### src/rtl/video_sprite_loader_if.sv
// ---------------------------------------------------------------------------
// video_sprite_loader_if : command, byte-stream and sprite RAM write bundle
// Rev 1.0
// ---------------------------------------------------------------------------
`default_nettype none
`ifndef RGB_SIZE
`define RGB_SIZE 12
`endif

interface video_sprite_loader_if #(
  parameter int SPRITE_IDXW   = 2,
  parameter int SPRITE_RAM_AW = 12,
  parameter int RGB_SIZE      = `RGB_SIZE
);
  logic                     start;
  logic [SPRITE_IDXW-1:0]   start_idx;
  logic                     abort;
  logic                     s_vld;
  logic [7:0]               s_data;
  logic                     s_rdy;
  logic                     busy;
  logic                     done;
  logic                     error;
  logic                     sprite_ram_we;
  logic [SPRITE_RAM_AW-1:0] sprite_ram_addr_w;
  logic [RGB_SIZE-1:0]      sprite_ram_din;

  // Loader side
  modport slave (
    input  start, start_idx, abort, s_vld, s_data,
    output s_rdy, busy, done, error,
    output sprite_ram_we, sprite_ram_addr_w, sprite_ram_din
  );

  // Controller / byte source side
  modport master (
    output start, start_idx, abort, s_vld, s_data,
    input  s_rdy, busy, done, error,
    input  sprite_ram_we, sprite_ram_addr_w, sprite_ram_din
  );
endinterface

`default_nettype wire

### src/rtl/video_sprite_loader.sv
// ---------------------------------------------------------------------------
// video_sprite_loader : fills one sprite RAM image slot from a 2-byte/pixel stream
// Rev 1.0
// ---------------------------------------------------------------------------
`default_nettype none
`ifndef RGB_SIZE
`define RGB_SIZE 12
`endif

module video_sprite_loader #(
  parameter int SPRITE_HSIZE  = 32,
  parameter int SPRITE_VSIZE  = 32,
  parameter int SPRITE_AW     = 10,
  parameter int SPRITE_IDXW   = 2,
  parameter int SPRITE_RAM_AW = SPRITE_AW + SPRITE_IDXW,
  parameter int SPRITE_NUM    = 4
) (
  input  wire logic            clk,
  input  wire logic            rst,
  video_sprite_loader_if.slave bus
);

  localparam int                   RGB_W      = `RGB_SIZE;
  localparam int                   c_NPIX     = SPRITE_HSIZE * SPRITE_VSIZE;
  localparam logic [SPRITE_AW-1:0] c_LAST_PIX = SPRITE_AW'(c_NPIX - 1);

  typedef enum logic [1:0] {
    ST_IDLE = 2'd0,
    ST_LO   = 2'd1,
    ST_HI   = 2'd2
  } state_t;

  state_t                   r_state;
  logic [SPRITE_IDXW-1:0]   r_idx;
  logic [SPRITE_AW-1:0]     r_pix_cnt;
  logic [7:0]               r_lo;
  logic                     r_we;
  logic [SPRITE_RAM_AW-1:0] r_addr;
  logic [RGB_W-1:0]         r_din;
  logic                     r_done;
  logic                     r_error;

  logic                     w_rdy;
  logic                     w_unused_hi;

  assign w_rdy       = (r_state != ST_IDLE);
  // High-byte bits above the colour width are intentionally dropped.
  assign w_unused_hi = ^bus.s_data;

  always_ff @(posedge clk) begin
    if (rst) begin
      r_state   <= ST_IDLE;
      r_idx     <= '0;
      r_pix_cnt <= '0;
      r_lo      <= '0;
      r_we      <= 1'b0;
      r_addr    <= '0;
      r_din     <= '0;
      r_done    <= 1'b0;
      r_error   <= 1'b0;
    end else begin
      r_we    <= 1'b0;
      r_done  <= 1'b0;
      r_error <= 1'b0;
      case (r_state)
        ST_IDLE: begin
          if (bus.start) begin
            if (int'(bus.start_idx) < SPRITE_NUM) begin
              r_idx     <= bus.start_idx;
              r_pix_cnt <= '0;
              r_state   <= ST_LO;
            end else begin
              r_error <= 1'b1;
            end
          end
        end
        ST_LO: begin
          if (bus.abort) begin
            r_state <= ST_IDLE;
          end else if (bus.s_vld) begin
            r_lo    <= bus.s_data;
            r_state <= ST_HI;
          end
        end
        ST_HI: begin
          // Abort beats a same-cycle high byte, so the half pixel is dropped.
          if (bus.abort) begin
            r_state <= ST_IDLE;
          end else if (bus.s_vld) begin
            r_we   <= 1'b1;
            r_addr <= SPRITE_RAM_AW'({r_idx, r_pix_cnt});
            r_din  <= {bus.s_data[RGB_W-9:0], r_lo};
            if (r_pix_cnt == c_LAST_PIX) begin
              r_done  <= 1'b1;
              r_state <= ST_IDLE;
            end else begin
              r_pix_cnt <= r_pix_cnt + 1'b1;
              r_state   <= ST_LO;
            end
          end
        end
        default: r_state <= ST_IDLE;
      endcase
    end
  end

  assign bus.s_rdy             = w_rdy;
  assign bus.busy              = w_rdy;
  assign bus.done              = r_done;
  assign bus.error             = r_error;
  assign bus.sprite_ram_we     = r_we;
  assign bus.sprite_ram_addr_w = r_addr;
  assign bus.sprite_ram_din    = r_din;

endmodule

`default_nettype wire
### src/flat_wrapper.sv
// flat-port wrapper written by rule: the top's interface ports become plain ports
module video_sprite_loader_flat 
#(
  parameter int SPRITE_HSIZE  = 32,
  parameter int SPRITE_VSIZE  = 32,
  parameter int SPRITE_AW     = 10,
  parameter int SPRITE_IDXW   = 2,
  parameter int SPRITE_RAM_AW = SPRITE_AW + SPRITE_IDXW,
  parameter int SPRITE_NUM    = 4
)
  (clk, rst, bus_start, bus_start_idx, bus_abort, bus_s_vld, bus_s_data, bus_s_rdy, bus_busy, bus_done, bus_error, bus_sprite_ram_we, bus_sprite_ram_addr_w, bus_sprite_ram_din);
  video_sprite_loader_if #(.SPRITE_IDXW(SPRITE_IDXW), .SPRITE_RAM_AW(SPRITE_RAM_AW)) bus_i ();
  input  wire logic clk;
  input  wire logic rst;
  input wire logic [$bits(bus_i.start)-1:0] bus_start;
  input wire logic [$bits(bus_i.start_idx)-1:0] bus_start_idx;
  input wire logic [$bits(bus_i.abort)-1:0] bus_abort;
  input wire logic [$bits(bus_i.s_vld)-1:0] bus_s_vld;
  input wire logic [$bits(bus_i.s_data)-1:0] bus_s_data;
  output wire logic [$bits(bus_i.s_rdy)-1:0] bus_s_rdy;
  output wire logic [$bits(bus_i.busy)-1:0] bus_busy;
  output wire logic [$bits(bus_i.done)-1:0] bus_done;
  output wire logic [$bits(bus_i.error)-1:0] bus_error;
  output wire logic [$bits(bus_i.sprite_ram_we)-1:0] bus_sprite_ram_we;
  output wire logic [$bits(bus_i.sprite_ram_addr_w)-1:0] bus_sprite_ram_addr_w;
  output wire logic [$bits(bus_i.sprite_ram_din)-1:0] bus_sprite_ram_din;
  assign bus_i.start = bus_start;
  assign bus_i.start_idx = bus_start_idx;
  assign bus_i.abort = bus_abort;
  assign bus_i.s_vld = bus_s_vld;
  assign bus_i.s_data = bus_s_data;
  assign bus_s_rdy = bus_i.s_rdy;
  assign bus_busy = bus_i.busy;
  assign bus_done = bus_i.done;
  assign bus_error = bus_i.error;
  assign bus_sprite_ram_we = bus_i.sprite_ram_we;
  assign bus_sprite_ram_addr_w = bus_i.sprite_ram_addr_w;
  assign bus_sprite_ram_din = bus_i.sprite_ram_din;
  video_sprite_loader #(.SPRITE_HSIZE(SPRITE_HSIZE), .SPRITE_VSIZE(SPRITE_VSIZE), .SPRITE_AW(SPRITE_AW), .SPRITE_IDXW(SPRITE_IDXW), .SPRITE_RAM_AW(SPRITE_RAM_AW), .SPRITE_NUM(SPRITE_NUM)) u_core (.clk(clk), .rst(rst), .bus(bus_i));
endmodule
### config.mk
export PLATFORM = ihp-sg13g2
export DESIGN_NAME = video_sprite_loader_flat
export DESIGN_NICKNAME = d
export VERILOG_FILES = /design/src/rtl/video_sprite_loader_if.sv /design/src/rtl/video_sprite_loader.sv /design/src/flat_wrapper.sv
export SDC_FILE = /design/constraint.sdc
export NUM_CORES = 1
export LEC_CHECK = 0
export BUFFER_PORTS_ARGS = -buffer_cell sg13g2_buf_2
export CELL_PAD_IN_SITES_DETAIL_PLACEMENT = 1
export CELL_PAD_IN_SITES_GLOBAL_PLACEMENT = 2
export CORE_ASPECT_RATIO = 0.5
export CORE_MARGIN = 35
export CORE_UTILIZATION = 33
export CTS_CLUSTER_DIAMETER = 30
export DETAILED_ROUTE_END_ITERATION = 7
export GPL_ROUTABILITY_DRIVEN = 0
export PLACE_DENSITY = 0.75
export SLEW_MARGIN = 20
export SYNTH_ARGS = -nofsm -noshare
export SYNTH_HDL_FRONTEND = slang
export SYNTH_SLANG_ARGS = --single-unit
### constraint.sdc
create_clock -name clk -period 1.2 [get_ports clk]
set_input_delay 0.06 -clock clk [delete_from_list [all_inputs] [get_ports clk]]
set_output_delay 0.06 -clock clk [all_outputs]
set_load 0.02 [all_outputs]
Word level (Yosys, flattened, before mapping)
Cells that the tools add are included.
{"block": "word_totals", "inputBits": 15, "word_cells": 45, "out_inout_bits": 29, "ff_bits": 48}
{"block": "op_classes", "muxes": 14, "n_reduce_logical": 10, "n_eq_ne": 9, "n_addsub": 1, "n_bitwise": 3}
{"op": "10-bit 2-to-1 mux", "n": 4}
{"op": "10-bit one-hot mux with 2 select lines", "n": 1}
{"op": "10-bit by 1-bit adder with 10-bit output, second input constant", "n": 1}
{"op": "10-bit equality test, second input constant", "n": 1}
{"op": "2-bit 2-to-1 mux", "n": 5}
{"op": "3-bit AND reduction", "n": 3}
{"op": "2-bit != test, second input constant", "n": 4}
{"op": "3-bit != test, second input constant", "n": 2}
{"op": "2-bit one-hot mux with 3 select lines", "n": 1}
{"op": "5-bit AND reduction", "n": 1}
{"op": "2-bit nonzero test", "n": 2}
{"op": "4-bit OR reduction", "n": 1}
{"op": "1-bit 2-to-1 mux", "n": 3}
{"op": "1-bit inverter", "n": 3}
{"op": "3-bit OR reduction", "n": 1}
{"op": "2-bit by 1-bit equality test with 1-bit output, second input constant", "n": 1}
{"op": "2-bit equality test, second input constant", "n": 1}
{"op": "2-bit zero test", "n": 1}
{"op": "2-bit AND reduction", "n": 1}

Depth between registers and ports, before layout
{"block": "logic_depth", "word_depth": 5, "mapped_depth": 8, "ltp_nobuf": 5}

Worst setup path after synthesis
No wires, ideal clock.
{"block": "synth_path", "kind": "register to register", "startpoint": "reg u_core.r_state[1]", "endpoint": "reg u_core.r_pix_cnt[2]", "path_stages_with_launch": 9, "synth_period_minus_slack_ps": 1150, "slack_ps": 50, "t_arrival_ps": 1026, "n_path_buf": 3, "path_cell_list": "dfrbpq_1 -> buf_8 -> nor2b_2 -> nand3b_1 -> buf_4 -> o21ai_1 -> buf_4 -> mux2_1 -> a21oi_2"}
{"block": "synth_between", "elab_chain_len": 3}
{"element": "start, declared", "line": "video_sprite_loader.sv:33", "source": "state_t r_state;"}
{"element": "start signal, assigned", "line": "video_sprite_loader.sv:52", "source": "r_state <= ST_IDLE;"}
{"element": "start signal, assigned", "line": "video_sprite_loader.sv:71", "source": "r_state <= ST_LO;"}
{"element": "start signal, assigned", "line": "video_sprite_loader.sv:79", "source": "r_state <= ST_IDLE;"}
{"element": "2-bit equality test or 2-bit zero test (tied branches)", "line": "video_sprite_loader.sv:65", "source": "case (r_state)"}
{"element": "2-bit != test (no source line) or 2-bit nonzero test (tied branches)"}
{"element": "5-bit AND reduction (no source line)"}
{"element": "end signal, assigned", "line": "video_sprite_loader.sv:97", "source": "r_pix_cnt <= r_pix_cnt + 1'b1;"}
{"element": "end, declared", "line": "video_sprite_loader.sv:35", "source": "logic [SPRITE_AW-1:0] r_pix_cnt;"}
Parallel ways exist; a longest one is shown, timed or not.
A chain may end at the register's enable or synchronous reset.

Worst setup path after layout
{"block": "layout_path", "startpoint": "reg u_core.r_state[0]", "endpoint": "reg u_core.r_pix_cnt[2]"}
The elaborated chain is that of the path after synthesis.

==> results.cfg <==
[outcome]
status = finished, final reports clean

[grt]
overflow = 0
grt_max_degree = 9
grt_pass1_vias = 2134
grt_pass1_wl_um = 14400
grtUsageTotal = 0.0373
antenna_found_initial = 0

[routing]
vias = 1899
drtPass1Iterations = 4
via_per_inst = 5.16
wl_metal4_um = 22
drtIter0Drc = 90
totalWireLength_um = 9260
wl_metal3_um = 4070
drc = 0
post_drt_wl_per_cell_um = 25.2
postRouteAntennaNets = 0
wl_metal2_um = 5170

[sta]
worst_pin_slew_ps = 229
max-slew-margin-rel = 0.909
finalCritPeriodShare = 0.947
finalClockSkew_ps = 4.48
drv_slew = 0
rsz0062_at_grt = true
max_freq_ghz = 0.880
period_minus_slack_ps = 1140
tns_ps = 0
holdWs_ps = 59.5
drv_fanout = 0
setup_viol = 0
hold_viol = 0

[floorplan]
start_util = 0.345
die_h_um = 149
nWellTaps = 0
die-area_um2 = 33900
coreArea_um2 = 11900
rows = 20
io-pin-count = 44
fp.dieW_um = 228

[power]
p_clk_frac = 0.288
p_sw_frac = 0.148
p_int_uw = 2780
p_switching_uw = 482
ir_worst_vdd_uv = 11700
comb_power_share = 0.039
power_frac_seq = 0.672
p_leak_uw = 0.407
finalPower_uw = 3260
power_density_nw_per_um2 = 631

[cells_and_area]
final.fill_count = 862
layout_common_cells = nand2_1 (72), dfrbpq_1 (48), tiehi (48)
diodes = 0
layout-drive-gt1-share = 0.174
fin_util = 0.435
final_common_cell = nand2_1
layout.cells.non_filler = 368
fin_nets = 385
multi_input_area_um2 = 1550
area_delta_synth_final_pct = 25.9
seq_area_um2 = 2350

[synthesis]
synthCells = 252
avgSynthCellArea_um2 = 16.3
synthDistinctLibCells = 31
ys_seq_elements = 48
yosys_warnings = 1
yosysSeqAreaShare = 0.572
syn_area_um2 = 4110

[placed_design]
place_inst = 359
io_buffers = 42
dp_hpwl_um = 7510

[hold_path]
hold_depth = 3
min_to = u_core.r_lo[7]$_SDFFE_PP0P_
hp-class = in2reg
min_from = bus_s_data[7]

[setup_path]
crit_path_end_kind = flip-flop
worstPathRequired_ps = 1250
cp_cell_sequence = or2_1 -> or2_1 -> o21ai_1 -> buf_1 -> mux2_1 -> a21oi_2
crit_arrival_ps = 1190
crit_path_frequent_cell = or2_1
rr_startpoint = u_core.r_state[0]$_SDFFE_PP0P_
r2r_setup_slack_ps = 60
r2r_end = u_core.r_pix_cnt[2]$_SDFFE_PP0P_
cp-start-kind = flip-flop
slowest_delay_ps = 240
cp_slowest_cell = dfrbpq_1
rr_worst_depth = 6
crit_type = reg2reg
critical_path.max_fanout = 8

[cts]
clk_pin_slew_ps = 30
clock-sinks = 48
cts_made_buffers = 9
htree_levels = 3
clock_latency_ps = 180
root_buffer = buf_8
cts_tree = built
clockBufferDepth = 2

[run]
max-cap-violations = 0
[worst max-delay path, delay by kind of cell, from the launching register on]
family / cells / cell delay, ps
AOI/OAI and AO/OA: 2 / 120
buffers and inverters: 1 / 150
DFF: 1 / 240
muxes: 1 / 190
and+or+nand+nor: 2 / 310
[metal layers]
| layer | part of all wire | track usage |
|---|---|---|
| Metal2 | 0.56 | 0.0915 |
| Metal3 | 0.44 | 0.0610 |
| Metal4 | 0.0024 | 0 |
| Metal5 | 0 | 0 |
[power by group through the flow]
stage	sequential (uW)	combinational [uW]	clock (uW)
floorplan	2210	82.6	0
global placement	2210	127	0
detailed placement	2210	128	0
CTS	2190	128	980
global route	2190	147	1020
finish	2190	129	940
[synth_stat cells]
| cell type | number | share of area |
|---|---|---|
| a21oi_1 | 40 | 0.088 |
| o21ai_1 | 8 | 0.018 |
| mux2_2 | 1 | 0.0049 |
| nor2b_1 | 4 | 0.0088 |
| a21o_1 | 5 | 0.015 |
| nor3_1 | 9 | 0.020 |
| nand2b_1 | 3 | 0.0066 |
| nand2b_2 | 1 | 0.0035 |
| tielo | 1 | 0.0018 |
| buf_4 | 2 | 0.0071 |
| a221oi_1 | 1 | 0.0035 |
| nor4_2 | 1 | 0.0053 |
| nor2_1 | 11 | 0.019 |
| nor4_1 | 2 | 0.0053 |
| nand3b_1 | 1 | 0.0031 |
| a22oi_1 | 1 | 0.0026 |
| mux2_1 | 1 | 0.0044 |
| and2_1 | 1 | 0.0022 |
| a21oi_2 | 1 | 0.0035 |
| dfrbpq_1 | 48 | 0.57 |
| tiehi | 1 | 0.0018 |
| or2_1 | 2 | 0.0044 |
| nand4_1 | 2 | 0.0053 |
| inv_1 | 9 | 0.012 |
| nand3_1 | 6 | 0.013 |
| or3_1 | 1 | 0.0031 |
| nor2b_2 | 1 | 0.0031 |
| buf_8 | 1 | 0.0057 |
| buf_1 | 13 | 0.023 |
| nor3_2 | 1 | 0.0040 |
| nand2_1 | 73 | 0.13 |
[timing repair]
item / CTS / global route
resized for setup: 0 / 3
setup endpoints to repair: 0 / 9
setup buffers: 0 / 0
hold buffers: 0 / 0
[how the worst max path moves through the flow]
stage	end	depth (start not counted)	slack, ps	start
floorplan	u_core.r_pix_cnt[2]$_SDFFE_PP0P_	8	50	u_core.r_state[1]$_SDFFE_PP0P_
CTS	u_core.r_pix_cnt[7]$_SDFFE_PP0P_	6	40	u_core.r_pix_cnt[4]$_SDFFE_PP0P_
global placement	u_core.r_pix_cnt[2]$_SDFFE_PP0P_	6	120	u_core.r_state[1]$_SDFFE_PP0P_
finish	u_core.r_pix_cnt[2]$_SDFFE_PP0P_	6	60	u_core.r_state[0]$_SDFFE_PP0P_
detailed placement	u_core.r_pix_cnt[7]$_SDFFE_PP0P_	6	50	u_core.r_pix_cnt[4]$_SDFFE_PP0P_
global route	u_core.r_pix_cnt[2]$_SDFFE_PP0P_	6	-20	u_core.r_state[0]$_SDFFE_PP0P_
[flip-flops by register name (all words and copies together) (netlist names)]
register,count
u_core.bus.sprite_ram_addr_w,12
u_core.bus.sprite_ram_we,1
u_core.bus.sprite_ram_din,12
u_core.r_state,2
u_core.r_pix_cnt,10
u_core.r_idx,2
u_core.r_lo,8
u_core.bus.done,1
[metrics by stage]
step                      cell area [um2]  setup WS (ps)
after floorplan                      4450           49.7
final                                5170           64.0
after CTS                            5170           35.1
after global placement               4950            119
after detailed placement             4950           52.8
after global routing                 5170          -21.4
[logic make-up (layout without fill, tap and decap cells)]
kind of cell | after synthesis | count (layout) | share of synthesized area
AOI/OAI and AO/OA | 56 | 56 | 0.131
and+or+nand+nor | 119 | 119 | 0.236
DFF | 48 | 48 | 0.572
other | 2 | 49 | 0.00353
buffers and inverters | 25 | 94 | 0.0477
muxes | 2 | 2 | 0.00927
[layout make-up]
type,instances,share of cell area
timing repair buffer,76,0.126
multi-input combinational,177,0.300
clock buffer,9,0.0410
tie,49,0.0687
inverter,9,0.00947
sequential,48,0.454
(Power assumes the default switching activity.)
